This run uses the ASAP7 PDK with modified .lib files. The gates' delay, capacitance and power values were changed, so the results differ from those of the original ASAP7. The other PDK files (.lef, .gds, wire RC) are unchanged.

--- src/rtl/fetch_unit.sv ---
// Instruction-fetch stage: owns the fetch PC, issues 1-cycle-latency imem reads and
// buffers {pc, instr} pairs in a 2-entry fall-through queue ahead of decode.
module fetch_unit #(
  parameter int                    DATA_WIDTH   = 32,
  parameter logic [DATA_WIDTH-1:0] RESET_VECTOR = 32'hBFC00000
) (
  input  logic                  clk,
  input  logic                  rst,
  input  logic                  stall_i,
  input  logic                  redirect_i,
  input  logic [DATA_WIDTH-1:0] redirect_pc_i,
  output logic                  imem_req_o,
  output logic [DATA_WIDTH-1:0] imem_addr_o,
  input  logic [DATA_WIDTH-1:0] imem_rdata_i,
  output logic                  valid_o,
  output logic [DATA_WIDTH-1:0] instr_o,
  output logic [DATA_WIDTH-1:0] pc_o,
  output logic [DATA_WIDTH-1:0] pc_plus4_o,
  output logic                  flush_o
);

  localparam logic [DATA_WIDTH-1:0] NOP = DATA_WIDTH'(32'h00000013);

  typedef struct packed {
    logic [DATA_WIDTH-1:0] pc;
    logic [DATA_WIDTH-1:0] instr;
  } entry_t;

  logic [DATA_WIDTH-1:0] pc_f, inflight_pc;
  logic                  inflight;
  logic [1:0]            count, next_count;
  entry_t                q [2];
  entry_t                in_e, head;
  logic                  push, pop, valid, issue, wr_idx, wr_en;
  logic                  unused_lsbs;

  assign unused_lsbs = ^redirect_pc_i[1:0];

  // An arriving response is visible at the head the same cycle when the queue is
  // empty, so a fresh fetch reaches decode one cycle after its request.
  always_comb begin
    in_e       = '{pc: inflight_pc, instr: imem_rdata_i};
    push       = inflight & ~redirect_i;
    valid      = (count != 2'd0) | push;
    head       = (count != 2'd0) ? q[0] : in_e;
    pop        = valid & ~stall_i & ~redirect_i;
    next_count = count + {1'b0, push} - {1'b0, pop};
    issue      = ~redirect_i & (next_count < 2'd2);
    wr_en      = push & ~((count == 2'd0) & pop);
    wr_idx     = (count == 2'd1) & ~pop;
  end

  assign imem_req_o  = ~rst & issue;
  assign imem_addr_o = pc_f;
  assign valid_o     = valid;
  assign instr_o     = valid ? head.instr : NOP;
  assign pc_o        = valid ? head.pc : '0;
  assign pc_plus4_o  = valid ? head.pc + DATA_WIDTH'(4) : '0;
  assign flush_o     = redirect_i;

  always_ff @(posedge clk or posedge rst) begin
    if (rst) begin
      pc_f        <= RESET_VECTOR;
      inflight    <= 1'b0;
      inflight_pc <= '0;
      count       <= 2'd0;
      q[0]        <= '0;
      q[1]        <= '0;
    end else if (redirect_i) begin
      pc_f     <= {redirect_pc_i[DATA_WIDTH-1:2], 2'b00};
      inflight <= 1'b0;
      count    <= 2'd0;
    end else begin
      count <= next_count;
      if (pop && count == 2'd2) q[0] <= q[1];
      if (wr_en) q[wr_idx] <= in_e;
      inflight <= issue;
      if (issue) begin
        inflight_pc <= pc_f;
        pc_f        <= pc_f + DATA_WIDTH'(4);
      end
    end
  end

endmodule

--- config.mk ---
export PLATFORM = asap7
export DESIGN_NAME = fetch_unit
export DESIGN_NICKNAME = d
export VERILOG_FILES = /design/src/rtl/fetch_unit.sv
export SDC_FILE = /design/constraint.sdc
export NUM_CORES = 1
export LEC_CHECK = 0
export BC_NLDM_LIB_FILES = /design/modified/asap7sc7p5t_AO_RVT_FF_nldm_211120.lib /design/modified/asap7sc7p5t_INVBUF_RVT_FF_nldm_220122.lib /design/modified/asap7sc7p5t_OA_RVT_FF_nldm_211120.lib /design/modified/asap7sc7p5t_SIMPLE_RVT_FF_nldm_211120.lib /design/modified/asap7sc7p5t_SEQ_RVT_FF_nldm_220123.lib
export BUFFER_PORTS_ARGS = -buffer_cell BUFx2_ASAP7_75t_R
export CAP_MARGIN = 20
export CORE_ASPECT_RATIO = 0.7
export CORE_MARGIN = 1
export CORE_UTILIZATION = 63
export CORNER = BC
export DETAILED_ROUTE_END_ITERATION = 12
export GPL_TIMING_DRIVEN = 0
export PLACE_DENSITY_LB_ADDON = 0.08
export SETUP_SLACK_MARGIN = 15.0
export SLEW_MARGIN = 0
export SYNTH_ARGS = -nofsm -noshare
export SYNTH_HDL_FRONTEND = slang
export SYNTH_SLANG_ARGS = --single-unit
--- constraint.sdc ---
# times in ps, capacitances in fF
create_clock -name clk -period 1861 [get_ports clk]
set_clock_uncertainty 20 [all_clocks]
set_input_delay 279.15 -clock clk [delete_from_list [all_inputs] [get_ports clk]]
set_output_delay 279.15 -clock clk [all_outputs]
set_load 0.5 [all_outputs]
--- asap7_excerpts/config.mk ---
# From asap7/config.mk (excerpt)
# The design's config.mk overrides what is set with ?=.
export DONT_USE_CELLS          = *x1p*_ASAP7* *xp*_ASAP7*
export DONT_USE_CELLS          += SDF* ICG*
export IO_PLACER_H             ?= M4
export IO_PLACER_V             ?= M5
export PLACE_DENSITY ?= 0.60
export MIN_ROUTING_LAYER       ?= M2
export MIN_CLK_ROUTING_LAYER   ?= M4
export MAX_ROUTING_LAYER       ?= M7
--- asap7_excerpts/tech.lef ---
# From asap7/lef/asap7_tech_1x_201209.lef (excerpt)
LAYER M2
  TYPE ROUTING ;
  DIRECTION HORIZONTAL ;
  WIDTH 0.018 ;
  PITCH 0.045 0.036 ;
END M2
LAYER M3
  TYPE ROUTING ;
  DIRECTION VERTICAL ;
  PITCH 0.036 ;
  WIDTH 0.018 ;
END M3
LAYER M4
  TYPE ROUTING ;
  DIRECTION HORIZONTAL ;
  PITCH 0.048 ;
  WIDTH 0.024 ;
END M4
LAYER M5
  TYPE ROUTING ;
  DIRECTION VERTICAL ;
  PITCH 0.048 ;
  WIDTH 0.024 ;
END M5
LAYER M6
  TYPE ROUTING ;
  DIRECTION HORIZONTAL ;
  PITCH 0.064 ;
  WIDTH 0.032 ;
END M6
LAYER M7
  TYPE ROUTING ;
  DIRECTION VERTICAL ;
  PITCH 0.064 ;
  WIDTH 0.032 ;
  TYPE ROUTING ;
  DIRECTION VERTICAL ;
END M7
# From asap7/lef/asap7sc7p5t_28_R_1x_220121a.lef (excerpt)
SITE asap7sc7p5t
  CLASS CORE ;
  SIZE 0.054 BY 0.270 ;
END asap7sc7p5t
--- asap7_excerpts/setRC.tcl ---
# From asap7/setRC.tcl (excerpt)
# Resistance in kohm and capacitance in fF, per um of wire. Final timing uses extracted values instead.
set_layer_rc -layer M2 -resistance 4.62311E-02 -capacitance 1.84542E-01
set_layer_rc -layer M3 -resistance 3.63251E-02 -capacitance 1.53955E-01
set_layer_rc -layer M4 -resistance 2.03083E-02 -capacitance 1.89434E-01
set_layer_rc -layer M5 -resistance 1.93005E-02 -capacitance 1.71593E-01
set_layer_rc -layer M6 -resistance 1.18619E-02 -capacitance 1.76146E-01
set_layer_rc -layer M7 -resistance 1.25311E-02 -capacitance 1.47030E-01
set_wire_rc -signal -resistance 3.23151E-02 -capacitance 1.73323E-01
set_wire_rc -clock -resistance 5.13971E-02 -capacitance 1.44549E-01
--- asap7_excerpts/modified/cells.lib ---
/* modified .lib (not the original values) */
/* An excerpt, not the whole library; the values are the modified ones that the flow read. It holds,
   for a selection of cell families, the type with the most instances after synthesis (run 1). Some
   cells of the worst setup path after layout (run 1) are included. Some of that path's arcs have
   their delay table, with only the index points near the path's slews and loads. Where several
   tables fit an arc's edges, the slowest sets its delay; tables that set no delay on this path are
   left out. The other tables are samples, cut to their first index points. All files have the units
   and conditions of the first. Other cells, attributes and tables are omitted. */
/* /design/modified/asap7sc7p5t_AO_RVT_FF_nldm_211120.lib (modified) */
library (asap7sc7p5t_AO_RVT_FF_nldm_211120) {
  delay_model : table_lookup;
  capacitive_load_unit (1,ff);
  leakage_power_unit : "1pW";
  time_unit : "1ps";
  voltage_unit : "1V";
  nom_voltage : 0.77;
  lu_table_template (delay_template_7x7_x1) {
    variable_1 : input_net_transition;
    variable_2 : total_output_net_capacitance;
  }
  power_lut_template (power_template_7x7_x1) {
    variable_1 : input_transition_time;
    variable_2 : total_output_net_capacitance;
  }
  cell (AO21x1_ASAP7_75t_R) {
    area : 0.08748;
    leakage_power () {
      value : 100.058;
    }
    pin (Y) {
      direction : output;
      function : "(A1 * A2) + (B)";
      internal_power () {
        related_pin : "B";
        when : "(!A1 * !A2)";
        rise_power (power_template_7x7_x1) {
          index_1 ("5, 10, 20");
          index_2 ("0.72, 1.44");
          values ( \
            "0.115844, 0.121293", \
            "0.110281, 0.114766", \
            "0.107024, 0.111089" \
          );
        }
      }
    }
    pin (A1) {
      direction : input;
      capacitance : 0.607608;
    }
    pin (A2) {
      direction : input;
      capacitance : 0.62149;
    }
    pin (B) {
      direction : input;
      capacitance : 0.621774;
    }
  }
  cell (AOI221x1_ASAP7_75t_R) {
    area : 0.20412;
    pin (Y) {
      direction : output;
      function : "(!A1 * !B1 * !C) + (!A1 * !B2 * !C) + (!A2 * !B1 * !C) + (!A2 * !B2 * !C)";
      timing () {
        related_pin : "A2";
        timing_sense : negative_unate;
        timing_type : combinational;
        when : "(A1 * !B1 * !B2 * !C)";
        cell_fall (delay_template_7x7_x1) {
          index_1 ("20, 40, 80");
          index_2 ("5.76, 11.52");
          values ( \
            "28.0758, 46.1556", \
            "31.2708, 49.3614", \
            "37.1487, 55.7801" \
          );
        }
      }
    }
    pin (A1) {
      direction : input;
      capacitance : 0.95615;
    }
    pin (A2) {
      direction : input;
      capacitance : 0.911115;
    }
    pin (B1) {
      direction : input;
      capacitance : 0.958497;
    }
    pin (B2) {
      direction : input;
      capacitance : 0.918454;
    }
    pin (C) {
      direction : input;
      capacitance : 0.934274;
    }
  }
}
/* /design/modified/asap7sc7p5t_INVBUF_RVT_FF_nldm_220122.lib (modified) */
library (asap7sc7p5t_INVBUF_RVT_FF_nldm_211120) {
  lu_table_template (delay_template_7x7_x1) {
    variable_1 : input_net_transition;
    variable_2 : total_output_net_capacitance;
  }
  cell (BUFx2_ASAP7_75t_R) {
    area : 0.0729;
    leakage_power () {
      value : 126.119;
    }
    pin (Y) {
      direction : output;
      function : "A";
      timing () {
        related_pin : "A";
        timing_sense : positive_unate;
        timing_type : combinational;
        cell_rise (delay_template_7x7_x1) {
          index_1 ("5, 10, 20, 40, 80");
          index_2 ("1.44, 2.88, 5.76, 11.52, 23.04");
          values ( \
            "14.6296, 17.2662, 21.9415, 30.7879, 48.1785", \
            "16.3875, 19.0174, 23.6955, 32.5403, 49.9261", \
            "19.5028, 22.1162, 26.7825, 35.626, 53.0241", \
            "23.7322, 26.4298, 31.1114, 40.0393, 57.4451", \
            "29.1884, 32.0357, 36.8268, 45.6886, 63.2002" \
          );
        }
      }
    }
    pin (A) {
      direction : input;
      capacitance : 0.502027;
    }
  }
  cell (INVx1_ASAP7_75t_R) {
    area : 0.04374;
    leakage_power () {
      value : 53.8167;
    }
    pin (Y) {
      direction : output;
      function : "!A";
      timing () {
        related_pin : "A";
        timing_sense : negative_unate;
        timing_type : combinational;
        cell_rise (delay_template_7x7_x1) {
          index_1 ("5, 10");
          index_2 ("0.72, 1.44, 2.88");
          values ( \
            "4.22141, 5.82654, 8.96965", \
            "5.42272, 7.19338, 10.3223" \
          );
        }
      }
    }
    pin (A) {
      direction : input;
      capacitance : 0.663205;
    }
  }
}
/* /design/modified/asap7sc7p5t_OA_RVT_FF_nldm_211120.lib (modified) */
library (asap7sc7p5t_OA_RVT_FF_nldm_211120) {
  lu_table_template (delay_template_7x7_x1) {
    variable_1 : input_net_transition;
    variable_2 : total_output_net_capacitance;
  }
  power_lut_template (power_template_7x7_x1) {
    variable_1 : input_transition_time;
    variable_2 : total_output_net_capacitance;
  }
  cell (OA21x2_ASAP7_75t_R) {
    area : 0.10206;
    leakage_power () {
      value : 217.843;
    }
    pin (Y) {
      direction : output;
      function : "(A1 * B) + (A2 * B)";
      timing () {
        related_pin : "A1";
        timing_sense : positive_unate;
        timing_type : combinational;
        cell_rise (delay_template_7x7_x1) {
          index_1 ("5, 10");
          index_2 ("1.44, 2.88");
          values ( \
            "18.1471, 21.0833", \
            "19.8428, 22.7797" \
          );
        }
      }
      internal_power () {
        related_pin : "B";
        when : "(!A1 * A2)";
        rise_power (power_template_7x7_x1) {
          index_1 ("5, 10");
          index_2 ("1.44, 2.88");
          values ( \
            "0.2211, 0.231332", \
            "0.215092, 0.224645" \
          );
        }
      }
    }
    pin (A1) {
      direction : input;
      capacitance : 0.717294;
    }
    pin (A2) {
      direction : input;
      capacitance : 0.752248;
    }
    pin (B) {
      direction : input;
      capacitance : 0.738132;
    }
  }
}
/* /design/modified/asap7sc7p5t_SIMPLE_RVT_FF_nldm_211120.lib (modified) */
library (asap7sc7p5t_SIMPLE_RVT_FF_nldm_250407) {
  lu_table_template (delay_template_7x7) {
    variable_1 : input_net_transition;
    variable_2 : total_output_net_capacitance;
  }
  cell (AND2x2_ASAP7_75t_R) {
    area : 0.08748;
    cell_leakage_power : 212.938;
    leakage_power () {
      value : 212.938;
    }
    pin (Y) {
      direction : output;
      function : "(A * B)";
    }
    pin (A) {
      direction : input;
      capacitance : 0.497664;
    }
    pin (B) {
      direction : input;
      capacitance : 0.50777;
    }
  }
  cell (AND3x1_ASAP7_75t_R) {
    area : 0.08748;
    pin (Y) {
      direction : output;
      function : "(A * B * C)";
      timing () {
        related_pin : "C";
        timing_sense : positive_unate;
        timing_type : combinational;
        cell_rise (delay_template_7x7) {
          index_1 ("10, 20, 40");
          index_2 ("0.72, 1.44");
          values ( \
            "19.0503, 21.8326", \
            "20.3328, 23.1244", \
            "22.1808, 25.0504" \
          );
        }
      }
    }
    pin (A) {
      direction : input;
      capacitance : 0.574923;
    }
    pin (B) {
      direction : input;
      capacitance : 0.538953;
    }
    pin (C) {
      direction : input;
      capacitance : 0.567967;
    }
  }
  cell (NAND2x1_ASAP7_75t_R) {
    area : 0.08748;
    cell_leakage_power : 113.916;
    leakage_power () {
      value : 113.916;
    }
    pin (Y) {
      direction : output;
      function : "(!A) + (!B)";
      timing () {
        related_pin : "A";
        timing_sense : negative_unate;
        timing_type : combinational;
        cell_rise (delay_template_7x7) {
          index_1 ("5, 10");
          index_2 ("0.72, 1.44, 2.88");
          values ( \
            "7.52229, 9.46448, 13.2398", \
            "9.11216, 11.066, 14.867" \
          );
        }
      }
    }
    pin (A) {
      direction : input;
      capacitance : 1.21925;
    }
    pin (B) {
      direction : input;
      capacitance : 1.22102;
    }
  }
  cell (NOR2x1_ASAP7_75t_R) {
    area : 0.08748;
    cell_leakage_power : 104.131;
    leakage_power () {
      value : 104.131;
    }
    pin (Y) {
      direction : output;
      function : "(!A * !B)";
      timing () {
        related_pin : "B";
        timing_sense : negative_unate;
        timing_type : combinational;
        cell_rise (delay_template_7x7) {
          index_1 ("5, 10, 20, 40, 80");
          index_2 ("1.44, 2.88, 5.76");
          values ( \
            "6.66572, 9.84488, 16.0849", \
            "7.92128, 11.1264, 17.3898", \
            "9.9981, 13.7495, 20.0439", \
            "12.6889, 17.5872, 25.2757", \
            "16.2366, 22.7031, 32.7957" \
          );
        }
      }
    }
    pin (A) {
      direction : input;
      capacitance : 1.05676;
    }
    pin (B) {
      direction : input;
      capacitance : 1.07106;
    }
  }
  cell (OR3x1_ASAP7_75t_R) {
    area : 0.08748;
    cell_leakage_power : 151.438;
    leakage_power () {
      value : 151.438;
    }
    pin (Y) {
      direction : output;
      function : "(A) + (B) + (C)";
      timing () {
        related_pin : "A";
        timing_sense : positive_unate;
        timing_type : combinational;
        cell_rise (delay_template_7x7) {
          index_1 ("5, 10, 20");
          index_2 ("0.72, 1.44, 2.88");
          values ( \
            "13.2808, 16.0479, 21.2345", \
            "15.1516, 17.9223, 23.1189", \
            "17.7071, 20.5176, 25.7854" \
          );
        }
      }
    }
    pin (A) {
      direction : input;
      capacitance : 0.673306;
    }
    pin (B) {
      direction : input;
      capacitance : 0.631583;
    }
    pin (C) {
      direction : input;
      capacitance : 0.665656;
    }
  }
  cell (TIEHIx1_ASAP7_75t_R) {
    area : 0.04374;
    cell_leakage_power : 1.06376;
    leakage_power () {
      value : 1.06376;
    }
    pin (H) {
      direction : output;
      function : "1";
    }
  }
  cell (XNOR2x2_ASAP7_75t_R) {
    area : 0.16038;
    cell_leakage_power : 234.635;
    leakage_power () {
      value : 234.635;
    }
    pin (Y) {
      direction : output;
      function : "(A * B) + (!A * !B)";
      timing () {
        related_pin : "A";
        timing_sense : non_unate;
        timing_type : combinational;
        cell_rise (delay_template_7x7) {
          index_1 ("5, 10, 20");
          index_2 ("1.44, 2.88, 5.76");
          values ( \
            "18.6618, 20.7024, 24.3662", \
            "19.7016, 21.7472, 25.4072", \
            "21.5216, 23.5645, 27.234" \
          );
        }
      }
    }
    pin (A) {
      direction : input;
      capacitance : 1.37444;
    }
    pin (B) {
      direction : input;
      capacitance : 1.28821;
    }
  }
}
/* /design/modified/asap7sc7p5t_SEQ_RVT_FF_nldm_220123.lib (modified) */
library (asap7sc7p5t_SEQ_RVT_FF_nldm_220123) {
  lu_table_template (delay_template_7x7) {
    variable_1 : input_net_transition;
    variable_2 : total_output_net_capacitance;
  }
  power_lut_template (passive_power_template_7x1) {
    variable_1 : input_transition_time;
  }
  cell (DFFASRHQNx1_ASAP7_75t_R) {
    area : 0.37908;
    leakage_power () {
      value : 230.712;
    }
    pin (QN) {
      direction : output;
      function : "IQN";
      timing () {
        related_pin : "CLK";
        timing_sense : non_unate;
        timing_type : rising_edge;
        cell_rise (delay_template_7x7) {
          index_1 ("5, 10, 20");
          index_2 ("0.72, 1.44, 2.88");
          values ( \
            "28.0774, 30.7616, 35.1921", \
            "29.2288, 31.9208, 36.3534", \
            "31.2868, 33.979, 38.4112" \
          );
        }
      }
    }
    pin (CLK) {
      direction : input;
      capacitance : 0.608814;
      internal_power () {
        when : "(!D * !RESETN * !SETN * !QN)";
        rise_power (passive_power_template_7x1) {
          index_1 ("5, 10");
          values ( \
            "0.32781, 0.323067" \
          );
        }
      }
    }
    pin (D) {
      direction : input;
      capacitance : 0.754349;
    }
    pin (RESETN) {
      direction : input;
      capacitance : 0.97152;
    }
    pin (SETN) {
      direction : input;
      capacitance : 1.409;
    }
    ff (IQN,IQNN) {
      clear : "!SETN";
      clocked_on : "CLK";
      next_state : "!D";
      preset : "!RESETN";
    }
  }
}
# results with the modified .lib
# Use of the excerpt's cells after synthesis (run 1)
# synth_cells_by_type
lib_cell	n	area_um2
DFFASRHQNx1	188	71.267
AO21x1	187	16.359
INVx1	170	7.436
OA21x2	99	10.104
BUFx2	94	6.853
NAND2x1	72	6.299
OR3x1	53	4.636
AND2x2	47	4.112
NOR2x1	45	3.937
AND3x1	38	3.324
XNOR2x2	31	4.972
AOI221x1	1	0.204
TIEHIx1	1	0.044
other types (25)	206	25.325
all cells	1232	164.871

# Cell delays on the worst setup path of the routed design (run 1)
# With extracted wires. A load is pins plus wire; the timer also models wire resistance, so a delay can differ from the table's value at that load.
# layout_launch
path_type	input-to-output
port_arrival_ps	279.2
# layout_arcs
lib_cell	pins	edge_in_out	wire_delay_in_ps	in_slew_ps	fanout	load_cap_fF	arc_delay_ps
BUFx2	A -> Y	fall -> fall	0.0	0.1	5	5.20	19.0
NOR2x1	B -> Y	fall -> rise	1.1	19.8	2	1.58	10.3
AND3x1	C -> Y	rise -> rise	0.2	13.2	1	0.52	18.7
BUFx2	A -> Y	rise -> rise	0.0	8.5	10	10.12	29.1
AOI221x1	A2 -> Y	rise -> fall	0.9	39.6	9	8.27	38.0
BUFx2	A -> Y	fall -> fall	2.3	69.9	10	8.87	42.9
NOR2x1	B -> Y	fall -> rise	0.4	32.1	6	4.98	21.0
BUFx2	A -> Y	rise -> rise	0.6	31.6	10	9.50	34.4
AND2x2	B -> Y	rise -> rise	1.0	37.8	1	1.22	22.9
BUFx2	A -> Y	rise -> rise	0.2	10.3	1	0.68	15.1
# layout_capture
t_arrival_ps	537.2
t_required_ps	1561.8
slack_ps	1024.7

# results with the modified .lib
==> results.md, run 1 <==
- The accumulated negative setup slack is 0 ps.
- Data on the critical path is required at its endpoint by 1562 ps.
- The data arrival time of the critical path is 537 ps.
- Clock latency on the worst-skew pair, taken at its later pin, is 74 ps.
- Traced cell by cell, the critical path runs through BUFx2 > NOR2x1 > AND3x1 > BUFx2 > AOI221x1 > BUFx2 > NOR2x1 > BUFx2 > AND2x2 > BUFx2.
- In this run, post-CTS repair resized a total of 0 instances.
- The placer's final routability congestion estimate is 0.596.
- The minimum clock period after layout is 836 ps.
- At the pin with the least slew margin, the transition time is 137 ps.
- The total via count in the routed design is 13.5k.
- Using the TritonRoute via totals, the vias-per-cell ratio works out to 7.71.
- Summed over all nets, the half-perimeter wirelength after detailed placement is 3.06 mm.
- For this run, the detailed router's first-pass iteration total came to 4.
- The startpoint of the lowest-slack hold path is q[97].
- The worst-case IR drop observed on VDD is 1.02 mV.
- The floorplan step set the die height to 15.5 um.
- Among cell families on the critical path, the largest total delay comes from buffers and inverters.
- The repair_antennas step left the layout with diodes totalling 0.
- The hold violation total from the final report is 0.
- The cell sitting at the root of the clock tree is a BUFx4.
- The layout has 1313 filler cells.
- The main flop type after synthesis is DFFASRHQNx1.
- Entering global routing, the biggest net connects 63 pins.
- The number of max-capacitance violations reported is 0.
- By instance count, the cell type seen most on the critical path is BUFx2.
- The fmax is 1.20 GHz.
- The largest individual stage delay along the critical path comes from the cell BUFx2.
- The critical path is of the input port to primary output type.
- After global routing the overflow that remains totals 0.
- In this run the critical register-to-register path is launched from count[1].
- The delay of the slowest cell on the worst path is 43 ps.
- The netlist area before placement is 165 um2.
- After synthesis, the share of flip-flops with an asynchronous set or reset is 100%.
- The routed wirelength normalized by instance count is 2.33 um.
- The register bit total from synthesis is 188.
- The biggest fanout along the worst timing path is 10.
- The total global-route track usage is 14.7%.
- The buffer depth of the longest clock path is 2.
- The worst hold path depth is 2.
- The clock tree from TritonCTS is done.
- The post-CTS setup buffer count is 0.
- The tightest min-delay check is of the flip-flop to flip-flop type.
- The number of global-route vias before repair is 11.9k.
- STA classifies the critical path startpoint as an input port.
- Pin placement for this block handled 199 I/O pins.
- For this configuration, the core starts out at a cell density of 64.6%.
- The first-pass GRT wire length is 6.26 mm.
- From synthesis to final layout, the design area changed by 20.1%.
- In this run the tightest slew margin relative to its limit is 57.1%.
- The share of cells above drive strength 1 is 36.3%.
- Setup violations remaining at the end of the flow were counted as 0.
- Wires add up to 4.08 mm.
- Port buffering added 194 buffers.
- The count of H-tree levels built during CTS is 4.
- The capturing element type of the critical path is a primary output.
- The critical path buffer and inverter count is 5.
- CTS saw 188 sinks.
- The quantity of hold-fixing buffers added after cts is 0.
- The endpoint of the worst hold-timing path is q[97].
- In this run the mean area of a mapped cell was 0.134 um2.
- Across all register-to-register paths, the minimum setup slack is 1529 ps.
- Setup repair after global routing left no endpoint under its margin.
- The core box area is 255 um2.
- The die covers 331 um2.
- The CTS buffer count is 17.
- After the last flow step, the layout net total stands at 1704.
- The antenna violation net count after detailed routing is 0.
- The number of DRC violations after detailed-routing iteration 0 is 401.
- The static leakage is 0.153 uW.
- The number of max-slew violations in the final report is 0.
- The final critical-path share of the clock period is 44.9%.
- The endpoint identified for the worst register-to-register timing path is imem_addr_o[28].
- For this run, the number of Yosys warnings is 1.
- The synthesized netlist contains 38 unique library cells.
- The number of rows in the core area is 49.
- The path depth of the worst reg2reg path is 10.
- After synthesis, flip-flops and latches occupy 43.2% of the total area.
- The overall die width is 21.3 um.
- The clock slew seen by the registers of the worst setup and hold paths is 17 ps.
- For this run, design rule violations remaining after detail routing come to 0.
- The total power divided by cell area is 2900 nW/um2.
- The cell count after synthesis came out at 1232.
- The run finished with clean final reports.
- The completed layout was analyzed and its total power is 574 uW.
-- sequential cells by signal, indices dropped and copies added (netlist names) --
| signal | flops |
|---|---|
| count | 2 |
| inflight | 1 |
| imem_addr_o | 30 |
| q | 125 |
| inflight_pc | 30 |
-- synthesized netlist by cell type (all sizes together) (32+ instances only) --
cell         n  area [um2]
AND2        47        4.11
AND3        38        3.32
AO21       188        16.5
BUF        104        8.11
DFFASRHQN  188        71.3
INV        170        7.44
NAND2       72        6.30
NOR2        45        3.94
OA21        99        10.1
OA211       63        7.35
OR3         55        4.84
XNOR2       32        5.15
-- area by class of cell --
cell class              instances  area, um2  area share [%]
clock buffers                  18       3.60            1.82
plain buffers                 104       8.11            4.09
inverters                     170       7.46            3.77
flip-flops and latches        188       71.3            36.0
tie cells                     190       8.31            4.20
repair buffers                197       15.1            7.63
multi-input cells             768       78.0            39.4
well taps                      98       2.86            1.44
clock inverters                14       3.37            1.70
-- metrics by stage --
stage | cell area, um2 | cells | worst slack, ps | util (%) | hold slack (ps)
floorplan | 173 | 1420 | 822 | - | 14.5
global placement | 190 | 1712 | 697 | 74.5 | 15.6
detailed placement | 191 | 1715 | 1030 | 74.9 | 16.1
CTS | 198 | 1747 | 1030 | 77.7 | 16.3
global route | 198 | 1747 | 1020 | 77.7 | 18.7
finish | 198 | 1747 | 1025 | 77.7 | 15.8
-- worst reg2reg max path, stage by stage, from the launching register on --
cell and delay [ps]:
DFFASRHQNx1 32, BUFx6f 18, BUFx2 30, BUFx2 39, INVx1 12, AOI221x1 34
BUFx2 45, BUFx2 40, OAI21x1 20, AND3x1 21, AO21x1 10
-- worst max-delay path by stage --
| stage | cells after the start | end | start | slack (ps) |
|---|---|---|---|---|
| after floorplan | 2 | imem_req_o | rst | 822 |
| final | 10 | imem_req_o | redirect_i | 1025 |
| after global placement | 4 | imem_req_o | rst | 697 |
| after detailed placement | 10 | imem_req_o | redirect_i | 1030 |
| after global routing | 10 | imem_req_o | redirect_i | 1020 |
| after CTS | 10 | imem_req_o | redirect_i | 1030 |
-- per-layer routing --
layer | vias to the layer above | global-route usage [%] | routed length (um)
M1 | 4770 | - | -
M2 | 7087 | 37.9 | 1360
M3 | 1460 | 26.6 | 1820
M4 | 146 | 5.37 | 778
M5 | 0 | 3.17 | 113
M6 | 0 | 0 | 0
M7 | - | 0 | 0
-- power breakdown --
group	switching, uW	leakage, uW	total [uW]	internal, uW
sequential	24.0	0.0267	206	182
clock	73.8	0.00745	152	78.1
combinational	91.3	0.118	216	125
-- layout by cell type (no fill, tap or decap), drive strengths merged, types with 9 or more instances in the layout --
master,synthesis,routed
AOI21,9,9
AO22,30,30
OR3,55,55
AND2,47,47
XNOR2,32,32
OAI21,12,12
INV,170,176
TIEHI,1,188
NOR2,45,45
NAND2,72,72
BUF,104,319
AO21,188,188
OR5,11,11
AND3,38,38
OA211,63,63
DFFASRHQN,188,188
OR4,28,28
OA21,99,99
-- kinds of logic (layout without fill, tap and decap cells) --
group | count (synthesis) | after routing | share of synthesized area, %
AO/OA/AOI/OAI | 417 | 417 | 26.2
AND/OR/NAND/NOR | 311 | 311 | 17.2
buffers and inverters | 274 | 503 | 9.43
flip-flops | 188 | 188 | 43.2
XOR/XNOR | 40 | 40 | 3.90
other | 2 | 190 | 0.0531
(Power assumes the default switching activity.)
==> run 2, diff against run 1 <==
Settings changed: ABC_AREA from default to 1, CORE_UTILIZATION 63 to 59.
Clock period 1861 ps to 840 ps, I/O delays scaled along.
# results with the modified .lib
==> results.md, run 2 <==
- The number of vias per cell after detailed routing is 7.67 (-0.48%).
- The area of the multi-input gates is 88.6 um2 (+14%).
- The minimum clock period after layout is 486 ps.
- The root buffer cell chosen for the clock tree is BUFx4.
- The adder-cell area share of the yosys netlist is 0% (unchanged).
- The filler cell count in the final layout is 1621 (+23%).
- Setup repair after global routing left no endpoint under its margin.
- The sequential fraction of the synthesis area was 39.7% (-3.6 points).
- The accumulated negative setup slack is 0 ps (unchanged).
- The async set-or-reset flop fraction in the synthesized netlist is 100% (unchanged).
- After layout, the worst path uses 57.8% of the clock period.
- The final count of negative-setup-slack endpoints is 0 (unchanged).
- The clock slew seen by the registers of the worst setup and hold paths is 17 ps (about the same).
- The number of top-level pins is 199 (unchanged).
- The detailed placer's ending HPWL came to 3.57 mm (+16%).
- The placer's final routability congestion estimate came to 0.616 (+3.3%).
- The worst slack after detailed placement is 359 ps (-671 ps).
- TritonCTS built the clock tree.
- The number of global-route vias before repair is 12.9k (+8.5%).
- The total via count in the routed design is 14.7k (+8.9%).
- The slew of the pin with the lowest slew margin was 148 ps (+10.6 ps).
- The first-pass GRT wire length is 6.98 mm (+12%).
- The biggest fanout along the worst timing path is 10 (unchanged).
- The die extent in y is 16.6 um (+6.8%).
- The delay of the slowest cell on the worst path came to 40 ps (-3 ps).
- By area, the combinational part of the netlist is dominated by simple AND/OR/NAND/NOR gates.
- The xor and xnor fraction of the mapped netlist area is 1.34% (-2.6 points).
- The netlist area before placement is 180 um2 (+8.9%).
- Yosys instantiated no cell more often than INVx1.
- The overall power is 1290 uW (+130%).
- The count of input and output buffers was 194 (unchanged).
- The switching power of the nets was 486 uW (+160%).
- The synthesized-area fraction occupied by ao, oa, aoi and oai cells is 23.9% (-2.3 points).
- The number of antenna cells inserted is 0 (unchanged).
- The critical path buffer and inverter count is 5 (unchanged).
- The simple-gate area share of the yosys netlist is 24.1% (+6.9 points).
- The total congestion overflow after global routing is 0 (unchanged).
- The iteration count of the initial detailed-routing pass came to 4 (unchanged).
- The sequential power share is 36.1% (+0.2 points).
- The total detailed-routing wirelength was 4.57 mm (+12%).
- The flip-flop count of the largest register, all copies and words added is 125 (unchanged).
- The number of DRC violations after detailed-routing iteration 0 was 420 (+4.7%).
- The antenna violation net count after detailed routing came to 0 (unchanged).
- The register bit total from synthesis is 188 (unchanged).
- The synthesized area divided by synthesized cell count is 0.129 um2 (-3.3%).
- The signal on the critical path passes through BUFx2 > BUFx3 > NOR2x1 > NOR2x1 > BUFx3 > BUFx2 > AO21x1 > AO21x1 > BUFx2.
- The post-CTS setup buffer count is 0 (unchanged).
- The capturing element type of the critical path is a primary output.
- The total DRC errors in the routed layout is 0 (unchanged).
- The cell that appears most often on the critical path is BUFx2.
- STA classifies the critical path startpoint as an input port.
- The effective utilization at floorplan is 60.4% (-4.3 points).
- The clock net sink count came to 188 (unchanged).
- The buffer depth of the longest clock path was 2 (unchanged).
- The least setup slack across all paths after layout is 354 ps (-670 ps).
- The data arrival time of the critical path is 340 ps (-198 ps).
- The design internal power was 807 uW (+110%).
- Sorting the synthesized cells by how often they occur yields INVx1 (250), NOR2x1 (203), DFFASRHQNx1 (188), AO21x1 (143), AOI21x1 (93).
- The routed wirelength normalized by instance count is 2.39 um (+2.4%).
- The maximum number of pins on one net before global-route repair came to 59 (-6.3%).
- The count of H-tree levels built during CTS is 4 (unchanged).
- The hold violation total from the final report is 0 (unchanged).
- The required arrival time at the worst endpoint came to 694 ps (-868 ps).
- Leaving out fill and tap cells, the most frequent cell in the layout is BUFx2.
- Among all flip-flop cells after synthesis, the most frequent one is DFFASRHQNx1.
- The die outline area is 379 um2 (+14%).
- The CTS buffer count is 17 (unchanged).
- Compared with the post-synthesis result, the final layout area differs by 18.3%.
- The share of power burned in combinational logic is 37.6% (about the same).
- The number of max-capacitance violations reported is 0 (unchanged).
- The number of max-slew violations in the final report was 0 (unchanged).
- The flow ran to the end, and the final reports show no timing, DRC or antenna violations.
- In the layout the commonest cells are BUFx2 (283), INVx1 (249), NOR2x1 (203), DFFASRHQNx1 (188), TIEHIx1 (188).
- Counting flops per register, the top entry is q.
- The synthesized design spends more area on one cell type than any other, namely DFFASRHQNx1.
- The number of rows in the core area is 53 (+8.2%).
- The maximum resistive drop on vdd is 3.46 mV (+240%).
- The core box area is 298 um2 (+17%).
- The top cell family by delay on the critical path is buffers and inverters.
- The normalized max-slew margin was 53.8% (-3.3 points).
- The total power divided by cell area is 6090 nW/um2 (+110%).
- The share of Yosys cell area claimed by the top area cell type is 39.7% (-3.6 points).
- Timing would allow up to 2.06 GHz.
- The quantity of hold-fixing buffers added after cts is 0 (unchanged).
- The static leakage is 0.149 uW (-2.6%).
- The count of yosys warnings during synthesis was 1 (unchanged).
- The power share of the clock group came to 26.3% (-0.2 points).
- The number of instances in the synthesized netlist is 1388 (+13%).
- The post-cts gate resize count was 0 (unchanged).
- The startpoint-to-endpoint class of the critical path is input port to primary output.
- The count of distinct cell types in the synthesized netlist was 31 (-18%).
- The total global-route track usage was 14.4% (-0.36 points).
- The switching power share of the total is 37.6% (+4.6 points).
- The area used by sequential logic in the layout is 71.3 um2 (unchanged).
- The insertion delay of the later-clocked pin in the worst-skew pair is 74 ps (about the same).
- The overall die width is 22.9 um (+7.1%).
- The total number of nets in the final design came to 1860 (+9.2%).
- Among all stages on the critical path, the largest delay is contributed by BUFx2.
- By area the synthesized netlist is led by DFFASRHQNx1 (40%), NOR2x1 (9.9%), AO21x1 (7.0%), INVx1 (6.1%), AOI21x1 (6.0%).
- The class of the most critical hold timing path is flip-flop to flip-flop.
- The share of cells above drive strength 1 is 24.3% (-12 points).
## run 2: logic make-up (layout without fill, tap and decap cells)
| kind of cell | count (synthesis) | in the layout |
|---|---|---|
| other cells | 2 | 190 |
| xor+xnor | 15 | 15 |
| buf+inv | 361 | 590 |
| flops | 188 | 188 |
| simple gates | 444 | 444 |
| compound gates | 378 | 378 |
## run 2: power by group through the flow
stage	logic, uW	clock network, uW	registers [uW]
finish	486	340	467
detailed placement	480	0	474
global route	507	352	472
floorplan	373	0	470
CTS	482	341	467
global placement	473	0	478
## run 2: area by class of cell
cell class / instances / area share (%)
buffer: 108 / 4.04
clock buffer: 19 / 1.81
clock inverter: 13 / 1.19
inverter: 253 / 5.25
multi-input combinational: 837 / 41.7
sequential: 188 / 33.5
tap: 106 / 1.46
tie: 190 / 3.91
timing repair buffer: 197 / 7.11
## run 2: path summary, 6_finish.rpt
check / depth (start not counted) / start / end / slack, ps
max: 9 / redirect_i / instr_o[1] / 354
min: 1 / q[97] / q[97] / 12
max reg2reg: 7 / inflight / q[109] / 583
min reg2reg: 1 / q[97] / q[97] / 12
max in group asynchronous: 4 / rst / q[84] / 603
min in group asynchronous: 2 / rst / imem_addr_o[29] / 57
## run 2: per-stage QoR
stage	cell area, um2	instances	hold WS (ps)	utilization, %
2_1_floorplan	188	1576	10.6	-
3_3_place_gp	205	1876	12.3	68.9
3_5_place_dp	206	1879	12.1	69.3
4_1_cts	212	1911	12.5	71.4
5_1_grt	212	1911	13.7	71.4
6_report	212	1911	12.4	71.4
## run 2: per-layer routing
metal / global-route usage [%] / vias to the layer above / wire [um]
M7: 0 / - / 0
M6: 0 / 0 / 0
M5: 3.03 / 0 / 133
M4: 5.08 / 184 / 804
M3: 25.1 / 1401 / 2000
M2: 38.2 / 7838 / 1630
M1: - / 5233 / -
==> run 3, diff against run 2 <==
Settings changed: ABC_AREA 1 to 0, CORE_UTILIZATION 59 to 58.
Clock period 840 ps to 475 ps, I/O delays scaled along.
# results with the modified .lib
==> results.md, run 3 (synthesis gave the netlist of run 1 again) <==
- The count of input and output buffers is 194 (unchanged).
- The effective utilization at floorplan is 59.6% (-0.77 points).
- Setup repair after global routing could not meet its margin everywhere.
- The total via count in the routed design is 13.6k (-7.4%).
- The die extent in y came to 16.1 um (-3.0%).
- The core box area is 277 um2 (-7.0%).
- TritonCTS built the clock tree.
- The number of global-route vias before repair is 11.8k (-8.0%).
- The count of H-tree levels built during CTS is 4 (unchanged).
- The total DRC errors in the routed layout is 0 (unchanged).
- The accumulated negative setup slack is 0 ps (unchanged).
- The total power divided by cell area is 11100 nW/um2 (+83%).
- The total congestion overflow after global routing was 0 (unchanged).
- The biggest fanout along the worst timing path is 10 (unchanged).
- The flip-flop count of the largest register, all copies and words added is 125 (unchanged).
- The M2 routed wirelength after detailed routing is 1.47 mm (-9.8%).
- On the critical path the largest part of the delay comes from simple AND/OR/NAND/NOR gates.
- The routed wirelength normalized by instance count is 2.33 um (-2.6%).
- The M4 wire length was 712 um (-11%).
- The number of max-capacitance violations reported is 0 (unchanged).
- The number of vias per cell after detailed routing is 7.48 (-2.4%).
- The final design instance area without fill is 203 um2 (-4.2%).
- The number of antenna cells inserted is 0 (unchanged).
- The flow ran to the end, and the final reports show no timing, DRC or antenna violations.
- The total placed cells including tap cells is 1718 (-8.6%).
- The insertion delay of the later-clocked pin in the worst-skew pair was 74 ps (about the same).
- After layout, the worst path uses 94.9% of the clock period.
- The hold violation total from the final report was 0 (unchanged).
- The most common cell after layout, fill and taps aside is BUFx2.
- The filler cell count in the final layout came to 1462 (-9.8%).
- The slowest library cell on the worst path is OR5x1.
- The normalized max-slew margin came to 48.8% (-5.0 points).
- The capturing element type of the critical path is a primary output.
- The overall power is 2260 uW (+75%).
- The number of cells in the finished layout apart from fillers is 1813 (-5.1%).
- The number of DRC violations after detailed-routing iteration 0 is 348 (-17%).
- The total number of nets in the final design is 1766 (-5.1%).
- The class of the most critical hold timing path is input port to flip-flop.
- The total global-route track usage is 14.0% (-0.35 points).
- The number of max-slew violations in the final report is 0 (unchanged).
- The kind of start point of the critical path is a flip-flop.
- Counting flops per register, the top entry is q.
- Routed signal wires occupy layers up through M5.
- The area used by sequential logic in the layout is 71.3 um2 (unchanged).
- The placer's final routability congestion estimate is 0.589 (-4.4%).
- The iteration count of the initial detailed-routing pass is 4 (unchanged).
- The placed cell area is 191 um2 (-7.4%).
- The number of rows in the core area is 51 (-3.8%).
- The share of cells above drive strength 1 is 38.9% (+15 points).
- The first-pass GRT wire length was 6.38 mm (-8.7%).
- The number of top-level pins is 199 (unchanged).
- The CTS buffer count is 17 (unchanged).
- The clock net sink count was 188 (unchanged).
- The routed design could run at a clock period as short as 451 ps.
- The total detailed-routing wirelength is 4.22 mm (-7.6%).
- The overall die width is 22.2 um (-3.1%).
- The maximum resistive drop on vdd is 4.48 mV (+30%).
- The static leakage is 0.159 uW (+6.8%).
- The clock root buffer is BUFx4.
- The antenna violation net count after detailed routing came to 0 (unchanged).
- The maximum number of pins on one net before global-route repair is 68 (+15%).
- The required arrival time at the worst endpoint came to 384 ps (-310 ps).
- The total length of routed M3 wires was 1.92 mm (-3.8%).
- The area of the multi-input gates was 78.0 um2 (-12%).
- The delay of the slowest cell on the worst path came to 52 ps (+12 ps).
- The final count of negative-setup-slack endpoints is 0 (unchanged).
- The clock slew seen by the registers of the worst setup and hold paths was 19 ps (+2 ps).
- The die outline area is 357 um2 (-5.9%).
- The worst hold-check slack is 4.01 ps (-8.43 ps).
- Timing would allow up to 2.22 GHz.
- The buffer depth of the longest clock path is 2 (unchanged).
- The slew of the pin with the lowest slew margin is 164 ps (+16.1 ps).
- By startpoint and endpoint, the worst setup path is classified as flip-flop to primary output.
- The area growth from synthesis to layout is 23.4%.
- The data arrival time of the critical path came to 360 ps (+20 ps).
- In the layout the commonest cells are BUFx2 (337), DFFASRHQNx1 (188), TIEHIx1 (188), AO21x1 (186), INVx1 (169).
- The detailed placer's ending HPWL is 3.12 mm (-13%).
- The critical path buffer and inverter count came to 4 (-1).
- Traced cell by cell, the critical path runs through BUFx6f > NAND2x1 > BUFx6f > BUFx4f > AO21x1 > OR5x1 > OR2x2 > OR5x1 > OAI21x1 > BUFx2.
run 3: per-layer routing:
metal | up-vias | global-route usage [%]
M7 | - | 0
M6 | 0 | 0
M1 | 4895 | -
M5 | 0 | 2.57
M2 | 7165 | 36.3
M3 | 1360 | 25.9
M4 | 147 | 4.80
run 3: worst reg2reg max path, stage by stage, from the launching register on:
cell and delay [ps]:
DFFASRHQNx1 33, BUFx6f 18, BUFx2 31, BUFx2 37, INVx1 11, AOI221x1 25, BUFx3 30, BUFx2 29
OR4x1 51, XNOR2x2 23, AO21x1 11
run 3: final timing paths:
check,from,endpoint,slack (ps),cells after the start
worst max-delay path,count[1],pc_plus4_o[31],24,10
worst min-delay path,redirect_pc_i[11],imem_addr_o[11],4,3
worst max register to register,count[1],imem_addr_o[26],147,10
worst min register to register,q[97],q[97],16,2
max in group asynchronous,rst,imem_addr_o[31],224,5
min in group asynchronous,rst,q[85],17,3
run 3: cell type report:
cell class	instances	share of cell area, %
sequential	188	35.0
clock inverter	15	2.06
clock buffer	17	1.66
inverter	170	3.68
tap	102	1.46
buffer	104	4.01
multi-input combinational	768	38.4
tie	190	4.09
timing repair buffer	259	9.65
run 3: report_power, final:
| group | internal [uW] | switching [uW] | leakage [uW] |
|---|---|---|---|
| Combinational | 499 | 361 | 0.125 |
| Sequential | 714 | 93.8 | 0.0267 |
| Clock | 292 | 303 | 0.00752 |
run 3: metrics by stage:
step,utilization [%],worst slack [ps]
floorplan,-,66.6
global placement,68.8,-34.5
detailed placement,69.0,56.7
CTS,73.0,14.4
global route,73.5,13.9
finish,73.5,24.2
run 3: repair_timing:
item,in CTS,in global routing
hold buffers,39,11
setup endpoints to repair,3,7
gates resized for setup,2,5
setup buffers,5,8
endpoints found under the hold margin,47,14
pin swaps,4,5
